Note: the PDK is modified. The flow below ran on ASAP7 with modified .lib files, in which the cells' delays, pin capacitances and power were randomly rescaled. The results are therefore not those of the original ASAP7. The other PDK files (.lef, .gds, wire RC) are unchanged.

File: src/rtl/ps2_mouse_ctrl_if.sv
// ---------------------------------------------------------------------------
// ps2_mouse_ctrl_if
// Byte-level handshake between the PS/2 link layer and the mouse controller.
//   rxStb  : link -> ctrl, one-cycle strobe, rxData valid
//   rxData : link -> ctrl, received byte
//   txBusy : link -> ctrl, link is transmitting a byte
//   txStb  : ctrl -> link, one-cycle strobe, send txData
//   txData : ctrl -> link, byte to send
// Modports: master = mouse controller, slave = link layer.
// ---------------------------------------------------------------------------
interface ps2_mouse_ctrl_if;
    logic       rxStb;
    logic [7:0] rxData;
    logic       txBusy;
    logic       txStb;
    logic [7:0] txData;

    modport master (
        input  rxStb,
        input  rxData,
        input  txBusy,
        output txStb,
        output txData
    );

    modport slave (
        output rxStb,
        output rxData,
        output txBusy,
        input  txStb,
        input  txData
    );
endinterface

File: src/rtl/ps2_mouse_ctrl.sv
// ---------------------------------------------------------------------------
// ps2_mouse_ctrl
// Resets and configures a PS/2 mouse (reset, set sample rate, enable stream
// mode), then parses 3-byte stream packets into free-running 8-bit X/Y
// position counters and button states. Recovers from missing bytes, bad
// acknowledges and hot-plug by restarting the configuration sequence.
//
// Ports:
//   clock   : system clock
//   reset   : asynchronous, active-low reset
//   link    : byte handshake to the PS/2 link layer (master modport)
//   xaxis   : accumulated X position, wraps modulo 256
//   yaxis   : accumulated Y position, wraps modulo 256 (up is positive)
//   buttons : {middle, right, left}, active high
//   ready   : high while streaming packets
//
// Parameters:
//   TIMEOUT : clock cycles allowed between expected bytes
//   RATE    : sample rate byte sent after the 0xF3 command
// ---------------------------------------------------------------------------
module ps2_mouse_ctrl #(
    parameter logic [23:0] TIMEOUT = 24'd12000000,
    parameter logic [7:0]  RATE    = 8'd100
) (
    input  logic                    clock,
    input  logic                    reset,
    ps2_mouse_ctrl_if.master        link,
    output logic [7:0]              xaxis,
    output logic [7:0]              yaxis,
    output logic [2:0]              buttons,
    output logic                    ready
);

    typedef enum logic [3:0] {
        SEND_RST,
        W_ACK0,
        W_BAT,
        W_ID,
        SEND_F3,
        W_ACK1,
        SEND_RATE,
        W_ACK2,
        SEND_EN,
        W_ACK3,
        STREAM
    } state_t;

    // Progress of one byte transmission inside a send state.
    typedef enum logic [1:0] {
        TX_IDLE,
        TX_RISE,
        TX_FALL
    } tx_phase_t;

    state_t      state;
    tx_phase_t   tx_phase;
    logic [23:0] timer;
    logic [1:0]  pkt_idx;
    logic [7:0]  b0;
    logic [7:0]  bx;

    logic        is_send;
    logic [7:0]  send_byte;
    state_t      send_next;
    logic        is_wait;
    logic [7:0]  expect_byte;
    state_t      wait_next;

    // Per-state lookup: the byte each send state transmits and the wait
    // state it hands over to, and the byte each wait state expects.
    always_comb begin
        is_send     = 1'b0;
        send_byte   = 8'h00;
        send_next   = SEND_RST;
        is_wait     = 1'b0;
        expect_byte = 8'h00;
        wait_next   = SEND_RST;
        case (state)
            SEND_RST:  begin is_send = 1'b1; send_byte = 8'hFF; send_next = W_ACK0; end
            SEND_F3:   begin is_send = 1'b1; send_byte = 8'hF3; send_next = W_ACK1; end
            SEND_RATE: begin is_send = 1'b1; send_byte = RATE;  send_next = W_ACK2; end
            SEND_EN:   begin is_send = 1'b1; send_byte = 8'hF4; send_next = W_ACK3; end
            W_ACK0:    begin is_wait = 1'b1; expect_byte = 8'hFA; wait_next = W_BAT;     end
            W_BAT:     begin is_wait = 1'b1; expect_byte = 8'hAA; wait_next = W_ID;      end
            W_ID:      begin is_wait = 1'b1; expect_byte = 8'h00; wait_next = SEND_F3;   end
            W_ACK1:    begin is_wait = 1'b1; expect_byte = 8'hFA; wait_next = SEND_RATE; end
            W_ACK2:    begin is_wait = 1'b1; expect_byte = 8'hFA; wait_next = SEND_EN;   end
            W_ACK3:    begin is_wait = 1'b1; expect_byte = 8'hFA; wait_next = STREAM;    end
            default:   ;
        endcase
    end

    // Main controller: configuration sequencing, timeout recovery and
    // packet accumulation. Every restart funnels back into SEND_RST, which
    // drops ready but leaves the position counters and buttons untouched.
    always_ff @(posedge clock or negedge reset) begin
        if (!reset) begin
            state       <= SEND_RST;
            tx_phase    <= TX_IDLE;
            timer       <= 24'd0;
            pkt_idx     <= 2'd0;
            b0          <= 8'h00;
            bx          <= 8'h00;
            link.txStb  <= 1'b0;
            link.txData <= 8'h00;
            xaxis       <= 8'h00;
            yaxis       <= 8'h00;
            buttons     <= 3'b000;
            ready       <= 1'b0;
        end else begin
            link.txStb <= 1'b0;
            if (is_send) begin
                // The link only raises txBusy the cycle after txStb, so we
                // must see it rise before waiting for it to fall again.
                case (tx_phase)
                    TX_IDLE: begin
                        if (!link.txBusy) begin
                            link.txStb  <= 1'b1;
                            link.txData <= send_byte;
                            tx_phase    <= TX_RISE;
                        end
                    end
                    TX_RISE: begin
                        if (link.txBusy) begin
                            tx_phase <= TX_FALL;
                        end
                    end
                    TX_FALL: begin
                        if (!link.txBusy) begin
                            tx_phase <= TX_IDLE;
                            state    <= send_next;
                            timer    <= 24'd0;
                        end
                    end
                    default: tx_phase <= TX_IDLE;
                endcase
            end else if (is_wait) begin
                // Timeout is checked first so a byte landing on the
                // expiry cycle is dropped.
                if (timer == TIMEOUT) begin
                    state   <= SEND_RST;
                    ready   <= 1'b0;
                    pkt_idx <= 2'd0;
                    timer   <= 24'd0;
                end else if (link.rxStb) begin
                    timer <= 24'd0;
                    if (link.rxData == expect_byte) begin
                        state <= wait_next;
                        if (wait_next == STREAM) begin
                            ready <= 1'b1;
                        end
                    end else begin
                        state   <= SEND_RST;
                        ready   <= 1'b0;
                        pkt_idx <= 2'd0;
                    end
                end else begin
                    timer <= timer + 24'd1;
                end
            end else begin
                // STREAM: the timer only runs while a packet is partial.
                if ((pkt_idx != 2'd0) && (timer == TIMEOUT)) begin
                    pkt_idx <= 2'd0;
                    timer   <= 24'd0;
                end else if (link.rxStb) begin
                    timer <= 24'd0;
                    case (pkt_idx)
                        2'd0: begin
                            // Bit 3 is always set in a first packet byte;
                            // anything else means we are out of step.
                            if (link.rxData[3]) begin
                                b0      <= link.rxData;
                                pkt_idx <= 2'd1;
                            end
                        end
                        2'd1: begin
                            // 0xAA then 0x00 is a freshly plugged mouse
                            // announcing its self-test result and ID.
                            if ((b0 == 8'hAA) && (link.rxData == 8'h00)) begin
                                state   <= SEND_RST;
                                ready   <= 1'b0;
                                pkt_idx <= 2'd0;
                            end else begin
                                bx      <= link.rxData;
                                pkt_idx <= 2'd2;
                            end
                        end
                        2'd2: begin
                            // The 9-bit delta sign bits are not needed:
                            // the modulo-256 add equals the signed add.
                            buttons <= b0[2:0];
                            if (!b0[6]) begin
                                xaxis <= xaxis + bx;
                            end
                            if (!b0[7]) begin
                                yaxis <= yaxis + link.rxData;
                            end
                            pkt_idx <= 2'd0;
                        end
                        default: pkt_idx <= 2'd0;
                    endcase
                end else if (pkt_idx != 2'd0) begin
                    timer <= timer + 24'd1;
                end
            end
        end
    end

endmodule
File: src/flat_wrapper.sv
// flat-port wrapper written by rule: the top's interface ports become plain ports
module ps2_mouse_ctrl_flat 
#(
    parameter logic [23:0] TIMEOUT = 24'd12000000,
    parameter logic [7:0]  RATE    = 8'd100
)
  (clock, reset, xaxis, yaxis, buttons, ready, link_rxStb, link_rxData, link_txBusy, link_txStb, link_txData);
  ps2_mouse_ctrl_if link_i ();
  input  logic clock;
  input  logic reset;
  output logic [7:0] xaxis;
  output logic [7:0] yaxis;
  output logic [2:0] buttons;
  output logic ready;
  input wire logic [$bits(link_i.rxStb)-1:0] link_rxStb;
  input wire logic [$bits(link_i.rxData)-1:0] link_rxData;
  input wire logic [$bits(link_i.txBusy)-1:0] link_txBusy;
  output wire logic [$bits(link_i.txStb)-1:0] link_txStb;
  output wire logic [$bits(link_i.txData)-1:0] link_txData;
  assign link_i.rxStb = link_rxStb;
  assign link_i.rxData = link_rxData;
  assign link_i.txBusy = link_txBusy;
  assign link_txStb = link_i.txStb;
  assign link_txData = link_i.txData;
  ps2_mouse_ctrl #(.TIMEOUT(TIMEOUT), .RATE(RATE)) u_core (.clock(clock), .reset(reset), .link(link_i), .xaxis(xaxis), .yaxis(yaxis), .buttons(buttons), .ready(ready));
endmodule
File: config.mk
export PLATFORM = asap7
export DESIGN_NAME = ps2_mouse_ctrl_flat
export DESIGN_NICKNAME = d
export VERILOG_FILES = /design/src/rtl/ps2_mouse_ctrl_if.sv /design/src/rtl/ps2_mouse_ctrl.sv /design/src/flat_wrapper.sv
export SDC_FILE = /design/constraint.sdc
export NUM_CORES = 1
export LEC_CHECK = 0
export BUFFER_PORTS_ARGS = -buffer_cell BUFx2_ASAP7_75t_R
export CORE_UTILIZATION = 45
export CORNER = WC
export DETAILED_ROUTE_END_ITERATION = 10
export MAX_ROUTING_LAYER = M5
export SYNTH_ARGS = -nofsm -noshare
export SYNTH_HDL_FRONTEND = slang
export SYNTH_SLANG_ARGS = --single-unit
export WC_NLDM_LIB_FILES = /design/modified/asap7sc7p5t_AO_RVT_SS_nldm_211120.lib /design/modified/asap7sc7p5t_INVBUF_RVT_SS_nldm_220122.lib /design/modified/asap7sc7p5t_OA_RVT_SS_nldm_211120.lib /design/modified/asap7sc7p5t_SIMPLE_RVT_SS_nldm_211120.lib /design/modified/asap7sc7p5t_SEQ_RVT_SS_nldm_220123.lib
File: constraint.sdc
# times in ps, capacitances in fF
create_clock -name clock -period 525 [get_ports clock]
set_input_delay 26.25 -clock clock [delete_from_list [all_inputs] [get_ports clock]]
set_output_delay 26.25 -clock clock [all_outputs]
set_load 2 [all_outputs]
File: asap7_excerpts/config.mk
# Excerpt of asap7/config.mk
# A value set with ?= is a default, which the design's own settings replace.
export DONT_USE_CELLS          = *x1p*_ASAP7* *xp*_ASAP7*
export DONT_USE_CELLS          += SDF* ICG*
export MIN_ROUTING_LAYER       ?= M2
export MIN_CLK_ROUTING_LAYER   ?= M4
export MAX_ROUTING_LAYER       ?= M7
File: asap7_excerpts/tech.lef
# Excerpt of asap7/lef/asap7_tech_1x_201209.lef
LAYER M2
  TYPE ROUTING ;
  DIRECTION HORIZONTAL ;
  WIDTH 0.018 ;
  PITCH 0.045 0.036 ;
END M2
LAYER M3
  TYPE ROUTING ;
  DIRECTION VERTICAL ;
  PITCH 0.036 ;
  WIDTH 0.018 ;
END M3
LAYER M4
  TYPE ROUTING ;
  DIRECTION HORIZONTAL ;
  PITCH 0.048 ;
  WIDTH 0.024 ;
END M4
LAYER M5
  TYPE ROUTING ;
  DIRECTION VERTICAL ;
  PITCH 0.048 ;
  WIDTH 0.024 ;
END M5
LAYER M6
  TYPE ROUTING ;
  DIRECTION HORIZONTAL ;
  PITCH 0.064 ;
  WIDTH 0.032 ;
END M6
LAYER M7
  TYPE ROUTING ;
  DIRECTION VERTICAL ;
  PITCH 0.064 ;
  WIDTH 0.032 ;
  TYPE ROUTING ;
  DIRECTION VERTICAL ;
END M7
# Excerpt of asap7/lef/asap7sc7p5t_28_R_1x_220121a.lef
SITE asap7sc7p5t
  CLASS CORE ;
  SIZE 0.054 BY 0.270 ;
END asap7sc7p5t
File: asap7_excerpts/setRC.tcl
# Excerpt of asap7/setRC.tcl
# Resistance in kohm and capacitance in fF, per um of wire. Final timing uses extracted values instead.
set_layer_rc -layer M2 -resistance 4.62311E-02 -capacitance 1.84542E-01
set_layer_rc -layer M3 -resistance 3.63251E-02 -capacitance 1.53955E-01
set_layer_rc -layer M4 -resistance 2.03083E-02 -capacitance 1.89434E-01
set_layer_rc -layer M5 -resistance 1.93005E-02 -capacitance 1.71593E-01
set_layer_rc -layer M6 -resistance 1.18619E-02 -capacitance 1.76146E-01
set_layer_rc -layer M7 -resistance 1.25311E-02 -capacitance 1.47030E-01
set_wire_rc -signal -resistance 3.23151E-02 -capacitance 1.73323E-01
set_wire_rc -clock -resistance 5.13971E-02 -capacitance 1.44549E-01
File: asap7_excerpts/modified/cells.lib
/* modified .lib: these are not the original PDK's values */
/* An excerpt, not the whole library; the values are the modified ones that the flow read. Cells:
   for some kinds of gate, the type with the most instances after synthesis. It also covers part of
   the worst setup path after synthesis. Delay tables are given for some arcs of that path, cut to
   the rows and columns near its slews and loads. Of an arc's conditions, only those that set its
   delay on the path are kept. Further tables are examples, with their first few index points only.
   All files have the units and conditions of the first. Everything else is left out. */
/* /design/modified/asap7sc7p5t_AO_RVT_SS_nldm_211120.lib (modified) */
library (asap7sc7p5t_AO_RVT_SS_nldm_211120) {
  delay_model : table_lookup;
  capacitive_load_unit (1,ff);
  leakage_power_unit : "1pW";
  time_unit : "1ps";
  voltage_unit : "1V";
  nom_voltage : 0.63;
  lu_table_template (delay_template_7x7_x1) {
    variable_1 : input_net_transition;
    variable_2 : total_output_net_capacitance;
  }
  power_lut_template (power_template_7x7_x1) {
    variable_1 : input_transition_time;
    variable_2 : total_output_net_capacitance;
  }
  cell (AO21x1_ASAP7_75t_R) {
    area : 0.08748;
    leakage_power () {
      value : 973.298;
    }
    pin (Y) {
      direction : output;
      function : "(A1 * A2) + (B)";
      timing () {
        related_pin : "A1";
        timing_sense : positive_unate;
        timing_type : combinational;
        cell_rise (delay_template_7x7_x1) {
          index_1 ("5, 10, 20");
          index_2 ("0.72, 1.44, 2.88");
          values ( \
            "22.8133, 27.6678, 36.6117", \
            "23.9807, 28.8381, 37.7807", \
            "26.2386, 31.0643, 40.0099" \
          );
        }
      }
      internal_power () {
        related_pin : "B";
        when : "(!A1 * !A2)";
        rise_power (power_template_7x7_x1) {
          index_1 ("5, 10, 20");
          index_2 ("0.72, 1.44");
          values ( \
            "0.0652282, 0.067368", \
            "0.0633388, 0.0655614", \
            "0.0598649, 0.0618314" \
          );
        }
      }
    }
    pin (A1) {
      direction : input;
      capacitance : 0.499071;
      rise_capacitance : 0.499071;
      fall_capacitance : 0.491848;
    }
    pin (A2) {
      direction : input;
      capacitance : 0.512404;
      rise_capacitance : 0.512174;
      fall_capacitance : 0.512404;
    }
    pin (B) {
      direction : input;
      capacitance : 0.513267;
      rise_capacitance : 0.509581;
      fall_capacitance : 0.513267;
    }
  }
}
/* /design/modified/asap7sc7p5t_INVBUF_RVT_SS_nldm_220122.lib (modified) */
library (asap7sc7p5t_INVBUF_RVT_SS_nldm_211120) {
  lu_table_template (delay_template_7x7_x1) {
    variable_1 : input_net_transition;
    variable_2 : total_output_net_capacitance;
  }
  cell (BUFx2_ASAP7_75t_R) {
    area : 0.0729;
    leakage_power () {
      value : 1225.84;
    }
    pin (Y) {
      direction : output;
      function : "A";
      timing () {
        related_pin : "A";
        timing_sense : positive_unate;
        timing_type : combinational;
        cell_rise (delay_template_7x7_x1) {
          index_1 ("5, 10");
          index_2 ("1.44, 2.88");
          values ( \
            "16.3528, 19.9022", \
            "17.6238, 21.1892" \
          );
        }
      }
    }
    pin (A) {
      direction : input;
      capacitance : 0.471045;
      rise_capacitance : 0.471045;
      fall_capacitance : 0.470929;
    }
  }
  cell (INVx1_ASAP7_75t_R) {
    area : 0.04374;
    leakage_power () {
      value : 311.15;
    }
    pin (Y) {
      direction : output;
      function : "!A";
      timing () {
        related_pin : "A";
        timing_sense : negative_unate;
        timing_type : combinational;
        cell_rise (delay_template_7x7_x1) {
          index_1 ("20, 40");
          index_2 ("2.88, 5.76, 11.52");
          values ( \
            "22.8662, 37.2087, 65.8988", \
            "28.7865, 43.1705, 71.7735" \
          );
        }
      }
    }
    pin (A) {
      direction : input;
      capacitance : 0.463013;
      rise_capacitance : 0.463013;
      fall_capacitance : 0.46249;
    }
  }
}
/* /design/modified/asap7sc7p5t_OA_RVT_SS_nldm_211120.lib (modified) */
library (asap7sc7p5t_OA_RVT_SS_nldm_211120) {
  lu_table_template (delay_template_7x7_x1) {
    variable_1 : input_net_transition;
    variable_2 : total_output_net_capacitance;
  }
  power_lut_template (power_template_7x7_x1) {
    variable_1 : input_transition_time;
    variable_2 : total_output_net_capacitance;
  }
  cell (OA21x2_ASAP7_75t_R) {
    area : 0.10206;
    leakage_power () {
      value : 1123.06;
    }
    pin (Y) {
      direction : output;
      function : "(A1 * B) + (A2 * B)";
      timing () {
        related_pin : "A1";
        timing_sense : positive_unate;
        timing_type : combinational;
        cell_rise (delay_template_7x7_x1) {
          index_1 ("5, 10, 20");
          index_2 ("1.44, 2.88");
          values ( \
            "16.0046, 19.0797", \
            "16.8161, 19.8955", \
            "18.6458, 21.7105" \
          );
        }
      }
      internal_power () {
        related_pin : "B";
        when : "(!A1 * A2)";
        rise_power (power_template_7x7_x1) {
          index_1 ("5, 10");
          index_2 ("1.44, 2.88, 5.76");
          values ( \
            "0.14729, 0.15376, 0.159788", \
            "0.145229, 0.151471, 0.157604" \
          );
        }
      }
    }
    pin (A1) {
      direction : input;
      capacitance : 0.559175;
      rise_capacitance : 0.554081;
      fall_capacitance : 0.559175;
    }
    pin (A2) {
      direction : input;
      capacitance : 0.591787;
      rise_capacitance : 0.591787;
      fall_capacitance : 0.590938;
    }
    pin (B) {
      direction : input;
      capacitance : 0.579453;
      rise_capacitance : 0.579453;
      fall_capacitance : 0.572846;
    }
  }
}
/* /design/modified/asap7sc7p5t_SIMPLE_RVT_SS_nldm_211120.lib (modified) */
library (asap7sc7p5t_SIMPLE_RVT_SS_nldm_211120) {
  lu_table_template (delay_template_7x7_x1) {
    variable_1 : input_net_transition;
    variable_2 : total_output_net_capacitance;
  }
  cell (AND3x1_ASAP7_75t_R) {
    area : 0.08748;
    leakage_power () {
      value : 1085.62;
    }
    pin (Y) {
      direction : output;
      function : "(A * B * C)";
      timing () {
        related_pin : "C";
        timing_sense : positive_unate;
        timing_type : combinational;
        cell_fall (delay_template_7x7_x1) {
          index_1 ("10, 20");
          index_2 ("0.72, 1.44");
          values ( \
            "13.871, 16.2313", \
            "15.9835, 18.3404" \
          );
        }
      }
    }
    pin (A) {
      direction : input;
      capacitance : 0.499288;
      rise_capacitance : 0.497812;
      fall_capacitance : 0.499288;
    }
    pin (B) {
      direction : input;
      capacitance : 0.465131;
      rise_capacitance : 0.465131;
      fall_capacitance : 0.456805;
    }
    pin (C) {
      direction : input;
      capacitance : 0.464412;
      rise_capacitance : 0.464412;
      fall_capacitance : 0.454478;
    }
  }
  cell (FAx1_ASAP7_75t_R) {
    area : 0.20412;
    leakage_power () {
      value : 1437.04;
    }
    pin (CON) {
      direction : output;
      function : "(!A * !B) + (!A * !CI) + (!B * !CI)";
      timing () {
        related_pin : "A";
        timing_sense : negative_unate;
        timing_type : combinational;
        when : "(!B * CI)";
        cell_fall (delay_template_7x7_x1) {
          index_1 ("40, 80, 160");
          index_2 ("0.72, 1.44, 2.88");
          values ( \
            "26.7444, 32.4521, 43.5887", \
            "33.8055, 40.5515, 52.7959", \
            "44.0132, 52.6683, 67.2666" \
          );
        }
      }
    }
    pin (SN) {
      direction : output;
      function : "(A * B * !CI) + (A * !B * CI) + (!A * B * CI) + (!A * !B * !CI)";
    }
    pin (A) {
      direction : input;
      capacitance : 1.81593;
      rise_capacitance : 1.81593;
      fall_capacitance : 1.81237;
    }
    pin (B) {
      direction : input;
      capacitance : 1.98695;
      rise_capacitance : 1.98585;
      fall_capacitance : 1.98695;
    }
    pin (CI) {
      direction : input;
      capacitance : 1.50779;
      rise_capacitance : 1.50282;
      fall_capacitance : 1.50779;
    }
  }
  cell (MAJx2_ASAP7_75t_R) {
    area : 0.13122;
    pin (Y) {
      direction : output;
      function : "(A * B) + (A * C) + (B * C)";
      timing () {
        related_pin : "C";
        timing_sense : positive_unate;
        timing_type : combinational;
        when : "(!A * B)";
        cell_fall (delay_template_7x7_x1) {
          index_1 ("10, 20, 40, 80, 160");
          index_2 ("1.44, 2.88");
          values ( \
            "37.0605, 41.807", \
            "39.6539, 44.3878", \
            "44.2936, 49.0191", \
            "51.946, 56.8305", \
            "62.6377, 67.76" \
          );
        }
      }
    }
    pin (A) {
      direction : input;
      capacitance : 0.60035;
      rise_capacitance : 0.600042;
      fall_capacitance : 0.60035;
    }
    pin (B) {
      direction : input;
      capacitance : 1.12993;
      rise_capacitance : 1.12086;
      fall_capacitance : 1.12993;
    }
    pin (C) {
      direction : input;
      capacitance : 0.953231;
      rise_capacitance : 0.953231;
      fall_capacitance : 0.951387;
    }
  }
  cell (NAND2x1_ASAP7_75t_R) {
    area : 0.08748;
    leakage_power () {
      value : 469.154;
    }
    pin (Y) {
      direction : output;
      function : "(!A) + (!B)";
      timing () {
        related_pin : "A";
        timing_sense : negative_unate;
        timing_type : combinational;
        cell_rise (delay_template_7x7_x1) {
          index_1 ("5, 10, 20");
          index_2 ("0.72, 1.44");
          values ( \
            "12.5298, 16.5029", \
            "13.9062, 17.9133", \
            "16.8674, 20.8503" \
          );
        }
      }
    }
    pin (A) {
      direction : input;
      capacitance : 1.03589;
      rise_capacitance : 1.03589;
      fall_capacitance : 0.99951;
    }
    pin (B) {
      direction : input;
      capacitance : 1.03538;
      rise_capacitance : 1.03527;
      fall_capacitance : 1.03538;
    }
  }
  cell (NOR2x1_ASAP7_75t_R) {
    area : 0.08748;
    leakage_power () {
      value : 581.588;
    }
    pin (Y) {
      direction : output;
      function : "(!A * !B)";
      timing () {
        related_pin : "A";
        timing_sense : negative_unate;
        timing_type : combinational;
        cell_rise (delay_template_7x7_x1) {
          index_1 ("5, 10, 20");
          index_2 ("0.72, 1.44");
          values ( \
            "10.0402, 13.3883", \
            "11.2153, 14.5882", \
            "13.2496, 16.6477" \
          );
        }
      }
    }
    pin (A) {
      direction : input;
      capacitance : 0.883793;
      rise_capacitance : 0.858306;
      fall_capacitance : 0.883793;
    }
    pin (B) {
      direction : input;
      capacitance : 0.898315;
      rise_capacitance : 0.898315;
      fall_capacitance : 0.896695;
    }
  }
  cell (OR3x1_ASAP7_75t_R) {
    area : 0.08748;
    leakage_power () {
      value : 540.783;
    }
    pin (Y) {
      direction : output;
      function : "(A) + (B) + (C)";
      timing () {
        related_pin : "A";
        timing_sense : positive_unate;
        timing_type : combinational;
        cell_rise (delay_template_7x7_x1) {
          index_1 ("5, 10, 20");
          index_2 ("0.72, 1.44, 2.88");
          values ( \
            "12.3205, 15.4417, 21.4227", \
            "13.4374, 16.574, 22.5831", \
            "15.6649, 18.7848, 24.7256" \
          );
        }
      }
    }
    pin (A) {
      direction : input;
      capacitance : 0.58213;
      rise_capacitance : 0.58213;
      fall_capacitance : 0.581345;
    }
    pin (B) {
      direction : input;
      capacitance : 0.541557;
      rise_capacitance : 0.534568;
      fall_capacitance : 0.541557;
    }
    pin (C) {
      direction : input;
      capacitance : 0.542109;
      rise_capacitance : 0.532639;
      fall_capacitance : 0.542109;
    }
  }
  cell (TIEHIx1_ASAP7_75t_R) {
    area : 0.04374;
    leakage_power () {
      value : 0.86896;
    }
    pin (H) {
      direction : output;
      function : "1";
    }
  }
  cell (XNOR2x2_ASAP7_75t_R) {
    area : 0.16038;
    leakage_power () {
      value : 1738.38;
    }
    pin (Y) {
      direction : output;
      function : "(A * B) + (!A * !B)";
      timing () {
        related_pin : "B";
        timing_sense : negative_unate;
        timing_type : combinational;
        when : "!A";
        cell_fall (delay_template_7x7_x1) {
          index_1 ("40, 80");
          index_2 ("1.44, 2.88");
          values ( \
            "53.3879, 58.2662", \
            "60.1109, 64.961" \
          );
        }
      }
    }
    pin (A) {
      direction : input;
      capacitance : 0.830016;
      rise_capacitance : 0.829267;
      fall_capacitance : 0.830016;
    }
    pin (B) {
      direction : input;
      capacitance : 0.790088;
      rise_capacitance : 0.790088;
      fall_capacitance : 0.711756;
    }
  }
}
/* /design/modified/asap7sc7p5t_SEQ_RVT_SS_nldm_220123.lib (modified) */
library (asap7sc7p5t_SEQ_RVT_SS_nldm_220123) {
  lu_table_template (delay_template_7x7) {
    variable_1 : input_net_transition;
    variable_2 : total_output_net_capacitance;
  }
  power_lut_template (passive_power_template_7x1) {
    variable_1 : input_transition_time;
  }
  cell (DFFASRHQNx1_ASAP7_75t_R) {
    area : 0.37908;
    leakage_power () {
      value : 2202.41;
    }
    pin (QN) {
      direction : output;
      function : "IQN";
      timing () {
        related_pin : "CLK";
        timing_sense : non_unate;
        timing_type : rising_edge;
        cell_fall (delay_template_7x7) {
          index_1 ("5, 10, 20");
          index_2 ("1.44, 2.88");
          values ( \
            "51.1281, 59.2196", \
            "52.1844, 60.2775", \
            "54.2809, 62.3768" \
          );
        }
      }
    }
    pin (CLK) {
      direction : input;
      capacitance : 0.377564;
      rise_capacitance : 0.377564;
      fall_capacitance : 0.377055;
      internal_power () {
        when : "(!D * !RESETN * !SETN * !QN)";
        rise_power (passive_power_template_7x1) {
          index_1 ("5, 10, 20");
          values ( \
            "0.271703, 0.269691, 0.266504" \
          );
        }
      }
    }
    pin (D) {
      direction : input;
      capacitance : 0.459196;
      rise_capacitance : 0.459196;
      fall_capacitance : 0.453873;
    }
    pin (RESETN) {
      direction : input;
      capacitance : 0.612502;
      rise_capacitance : 0.612502;
      fall_capacitance : 0.609927;
    }
    pin (SETN) {
      direction : input;
      capacitance : 0.892977;
      rise_capacitance : 0.892977;
      fall_capacitance : 0.892533;
    }
    ff (IQN,IQNN) {
      clear : "!SETN";
      clocked_on : "CLK";
      next_state : "!D";
      preset : "!RESETN";
    }
  }
}
Results with the modified .lib:
After elaboration in Yosys (flattened, before gate mapping):

Cells that the tools add are included.
Widths: inputs -> output; s select.

* bits in registers: 77
* bits of input ports: 12
* output and inout bits: 29

* add/sub/neg operators: 3
* equal/unequal tests: 28
* muxes and demuxes: 51
* bitwise operators: 7
* reduce and logical (&&, ||, !) cells: 31

Operator list (count)
* $mux 24: 9
* $mux 4: 11
* $pmux 8 s4: 1
* $add 24x1->24 const B: 1
* $eq 24x24->1 const B: 1
* $pmux 4 s6: 1
* $reduce_and 6->1: 4
* $mux 2: 11
* $add 8x8->8: 2
* $eq 4x3->1 const B: 4
* $pmux 4 s4: 1
* $pmux 8 s2: 1
* $reduce_bool 3->1: 5
* $mux 1: 14
* $reduce_and 7->1: 2
* $eq 4x4->1 const B: 3
* $ne 2x2->1 const B: 5
* $reduce_and 5->1: 2
* $reduce_bool 2->1: 5
* $eq 4x2->1 const B: 2
* $eq 8x8->1: 1
* $eq 8x8->1 const B: 1
* $logic_not 8->1: 1
* $reduce_or 4->1: 2
* other kinds (18): 30

Longest topological paths before layout:

* depth after elaboration: 9
* mapped depth: 11
* mapped depth without buffers: 11

Worst setup path before layout:

No wires, ideal clock.

* kind: register to register
* start point: register u_core.xaxis[1]
* end point: register u_core.xaxis[7]
* library setup time: 19.1 ps
* data arrival time: 398.3 ps
* data required time: 505.9 ps
* path slack: 107.6 ps
* stages on the path, launching flop included: 11
* path buffers: 0
* clock period less this slack: 417.4 ps
* cells stage by stage: DFFASRHQNx1 > INVx1 > FAx1 > MAJx2 > MAJx2 > MAJx2 > MAJx2 > FAx1 > XNOR2x2 > AND3x1 > XNOR2x2

* word-level cells in the longest chain between the ends: 1

RTL lines
* start: declaration: line ps2_mouse_ctrl.sv:28 `output logic [7:0] xaxis,`
* start signal: assignment: line ps2_mouse_ctrl.sv:193 `xaxis <= xaxis + bx;`
* $add 8x8->8: line ps2_mouse_ctrl.sv:193

No other way between the ends.
A chain may end at the register's enable or synchronous reset.

Worst setup path in the final report:

* start point: register u_core.state[0]
* end point: register u_core.timer[2]

* word-level cells in the longest chain between the ends: 5
* elaborated cells on any way between the ends: 20
* classes of those cells: 11 x eq/ne; 4 x mux; 5 x reduce/logical

RTL lines
* start: declaration: line ps2_mouse_ctrl.sv:55 `state_t state;`
* start signal: assignment: line ps2_mouse_ctrl.sv:131 `state <= send_next;`
* start signal: assignment: line ps2_mouse_ctrl.sv:148 `state <= wait_next;`
* $eq 4x1->1, or another cell as far along: line ps2_mouse_ctrl.sv:78 `case (state)`
* $reduce_or 6->1 (no source line) / $reduce_or 4->1 (equally long branches)
* $mux 1: line ps2_mouse_ctrl.sv:78
* $reduce_bool 5->1 (no source line), or another cell as far along
* $reduce_and 3->1 (no source line) / $mux 24 (equally long branches)
* end signal: assignment: line ps2_mouse_ctrl.sv:158 `timer <= timer + 24'd1;`
* end signal: assignment: line ps2_mouse_ctrl.sv:203 `timer <= timer + 24'd1;`
* end: declaration: line ps2_mouse_ctrl.sv:57 `logic [23:0] timer;`

Parallel ways exist; a longest one is shown, timed or not.

Cells and area after synthesis, for the excerpt's cell types:

Instances and area
* DFFASRHQNx1: count 74, area of all instances 28.052 µm²
* INVx1: count 63, area of all instances 2.756 µm²
* AO21x1: count 52, area of all instances 4.549 µm²
* NOR2x1: count 30, area of all instances 2.624 µm²
* OA21x2: count 28, area of all instances 2.858 µm²
* BUFx2: count 28, area of all instances 2.041 µm²
* NAND2x1: count 24, area of all instances 2.100 µm²
* AND3x1: count 19, area of all instances 1.662 µm²
* OR3x1: count 11, area of all instances 0.962 µm²
* XNOR2x2: count 10, area of all instances 1.604 µm²
* FAx1: count 8, area of all instances 1.633 µm²
* MAJx2: count 8, area of all instances 1.050 µm²
* TIEHIx1: count 1, area of all instances 0.044 µm²
* other types (26): count 105, area of all instances 12.480 µm²
* all cells: count 461, area of all instances 64.414 µm²

Cell delays on the worst setup path before layout:

No wires, ideal clock.

* kind: register to register
* clock arrival at the launching flip-flop: 0.0 ps

Arcs
* DFFASRHQNx1: arc CLK->QN, transitions rise->fall, slew at the input 0.0 ps, fanout 2, load capacitance 1.46 fF, arc delay 50.2 ps
* INVx1: arc A->Y, transitions fall->rise, slew at the input 25.7 ps, fanout 2, load capacitance 3.82 fF, arc delay 29.2 ps
* FAx1: arc A->CON, transitions rise->fall, slew at the input 46.1 ps, fanout 2, load capacitance 1.41 fF, arc delay 33.5 ps
* MAJx2: arc C->Y, transitions fall->fall, slew at the input 42.6 ps, fanout 1, load capacitance 0.95 fF, arc delay 43.2 ps
* MAJx2: arc C->Y, transitions fall->fall, slew at the input 14.5 ps, fanout 2, load capacitance 1.41 fF, arc delay 38.2 ps
* MAJx2: arc C->Y, transitions fall->fall, slew at the input 16.6 ps, fanout 1, load capacitance 0.95 fF, arc delay 37.2 ps
* MAJx2: arc C->Y, transitions fall->fall, slew at the input 14.5 ps, fanout 1, load capacitance 1.51 fF, arc delay 38.5 ps
* FAx1: arc CI->CON, transitions fall->rise, slew at the input 17.0 ps, fanout 1, load capacitance 0.79 fF, arc delay 27.9 ps
* XNOR2x2: arc B->Y, transitions rise->fall, slew at the input 50.4 ps, fanout 1, load capacitance 0.45 fF, arc delay 51.8 ps
* AND3x1: arc C->Y, transitions fall->fall, slew at the input 12.2 ps, fanout 1, load capacitance 0.71 fF, arc delay 14.3 ps
* XNOR2x2: arc B->Y, transitions fall->rise, slew at the input 7.5 ps, fanout 1, load capacitance 0.46 fF, arc delay 34.5 ps

* data arrival time: 398.3 ps
* data required time: 505.9 ps
* path slack: 107.6 ps

Results with the modified .lib:
==> run_results.csv <==
group,metric,value,unit
status,status,"finished, final reports clean",
min_path,hold_class,"in -> reg",
drt,drt-vias-per-instance,6.62,
logic_synthesis,postSynthCellCount,461,
global_route,grt_start_max_net_pins,47,
clocking,cts_max_level,3,
timing,fin_worst_skew,3.97,ps
layout,stdcell_area,72.8,um^2
logic_synthesis,syn_area,64.4,um^2
placed_design,routabilityCongestion,0.580,
timing,finalSetupViolations,0,
power,peakVddDrop,1.92,mV
timing,min_period,426,ps
logic_synthesis,yosysTopAreaCellShare,0.435,
drt,dr_wl_m3,608,um
logic_synthesis,async_reset_ff_frac,1.00,
die,fp.dieH,14.0,um
global_route,grt_pass1_vias,4106,
logic_synthesis,synth-seq-cells,74,
layout,final_nets,579,
clocking,cts_tree,"built",
logic_synthesis,synth_warnings,1,
clocking,cts_buffers,9,
logic_synthesis,synth_area_per_cell,0.140,um^2
power,power.density,8370,mW/mm^2
clocking,cts_root_buf,"BUFx4",
clocking,clk_pin_slew,21,ps
timing,rsz0062_at_grt,"no",
drt,vias,4308,
global_route,grtUsageTotal,0.0989,
timing,finalHoldViolations,0,
drt,totalWireLength,1170,um
logic_synthesis,yosysUniqueCellTypes,39,
placed_design,portBuffers,40,
timing,fin_tns_setup,0,ps
layout,final_cell_mix,"74 x DFFASRHQNx1, 74 x TIEHIx1, 65 x INVx1",
timing,timing.fmax,2.35,GHz
timing,max-slew-margin-rel,0.424,
layout,drive_gt1_frac,0.247,
die,io_pins,41,
critical_path,path_class,"reg -> reg",
critical_path,required,564,ps
die,start_util,0.454,
global_route,grt_pass1_wl,1930,um
timing,tightest_slew,184,ps
flow_run,drv_cap,0,
placed_design,dp_hpwl,856,um
clocking,cts-resized-gates,0,
die,fp-row-count,44,
drt,wl_per_cell,1.80,um
placed_design,placed_area,71.0,um^2
drt,drt_first_pass_iters,3,
drt,drt-initial-drc-count,124,
logic_synthesis,yosys-top-cells-area,"DFFASRHQNx1 44%, AO21x1 7.1%, OA21x2 4.4%",
global_route,grt-ovfl-total,0,
critical_path,cp_max_fo,12,
drt,postRouteAntennaNets,0,
logic_synthesis,yosys_most_used_dff,"DFFASRHQNx1",
die,core,142,um^2
timing,fin_crit_sh,0.812,
logic_synthesis,synth_largest_area_cell,"DFFASRHQNx1",
logic_synthesis,yosysSeqAreaShare,0.435,
drt,wl_m4,56,um
clocking,clk_latency,58,ps
drt,remaining_drc_errors,0,
timing,slew_viol_final,0,
critical_path,worstSetupStartpointType,"flip-flop",
critical_path,arrival,465,ps
clocking,max-clock-path-buffers,2,
power,power.total,609,uW
clocking,cts_num_sinks,74,
power,p_leak,0.376,uW
layout,antenna_cells,0,
clocking,cts_setup_buffers,0,
die,fp.dieW,14.0,um
critical_path,critPathCaptureType,"flip-flop",
layout,area_delta_synth_final,12.9,%
drt,wl_m2,466,um
die,dieArea,195,um^2
## through the flow
step           utilization  hold slack [ps]  std cells  worst slack, ps
5_1_grt              0.513             2.92        651             81.7
4_1_cts              0.513             4.28        651             99.2
6_report             0.513             6.18        651             98.7
2_1_floorplan            -             10.1        534              108
3_5_place_dp         0.501             51.3        635              102
3_3_place_gp         0.501             49.5        635              107
## cell type report
cell class	instances	area [um^2]
clock buffer	12	1.50
multi-input combinational	292	31.1
tap	88	2.57
timing repair buffer	45	3.34
sequential	74	28.1
fill	775	69.0
inverter	63	2.76
tie	74	3.24
clock inverter	3	0.160
## routing by layer
metal / GRT usage / vias to the layer above / part of all wire
M1: - / 1654 / -
M2: 0.170 / 2476 / 0.40
M3: 0.157 / 138 / 0.52
M4: 0.0167 / 40 / 0.048
M5: 0.0269 / 0 / 0.032
M6: - / 0 / 0
M7: - / - / 0
## cells in the mapped netlist (all sizes together) (9+ instances only)
master     instances
AND2              15
AND3              19
AND4               9
AO21              52
AOI21              9
BUF               31
DFFASRHQN         74
INV               63
NAND2             24
NOR2              30
OA21              28
OAI21             14
OR3               12
OR4               10
XNOR2             11
## registers in the layout (all words and copies together), names as in the netlist, 3 cells and up
register,count
u_core.xaxis,8
u_core.link.txData,5
u_core.buttons,3
u_core.bx,8
u_core.timer,24
u_core.state,4
u_core.yaxis,8
u_core.b0,8
## kinds of logic (layout without fill, tap and decap cells)
group	after synthesis	count (layout)	synth area share
buffers and inverters	94	123	0.0804
other	1	74	0.000679
AND/OR/NAND/NOR	134	134	0.195
adder cells (fa/ha/maj)	16	16	0.0416
AO/OA/AOI/OAI	126	126	0.207
flip-flops	74	74	0.435
XOR/XNOR	16	16	0.0401
## path summary, 6_finish.rpt
kind	startpoint	endpoint	slack, ps	cells past startpoint
max	u_core.state[0]	u_core.timer[2]	99	7
min	link_rxData[7]	u_core.bx[7]	6	2
max reg2reg	u_core.state[0]	u_core.timer[2]	99	7
min reg2reg	u_core.xaxis[1]	u_core.xaxis[1]	51	1
max in group asynchronous	reset	u_core.timer[9]	396	3
min in group asynchronous	reset	u_core.link.txStb	11	2
## critical path: stages, from the launching register on
cell and delay [ps]:
DFFASRHQNx1 80, INVx1 47, AO21x1 45, AOI211x1 49
AO21x1 68, NAND2x1 53, AO21x1 34, AO32x1 31
## power breakdown
| group | internal (uW) | switching (uW) |
|---|---|---|
| Clock | 35.9 | 38.6 |
| Combinational | 134 | 148 |
| Sequential | 213 | 38.9 |
## repair_timing
item                                    CTS  global route
hold endpoints to repair                  8             0
endpoints found under the setup margin    0             0
hold buffers                              1             0
(Power assumes the default switching activity.)
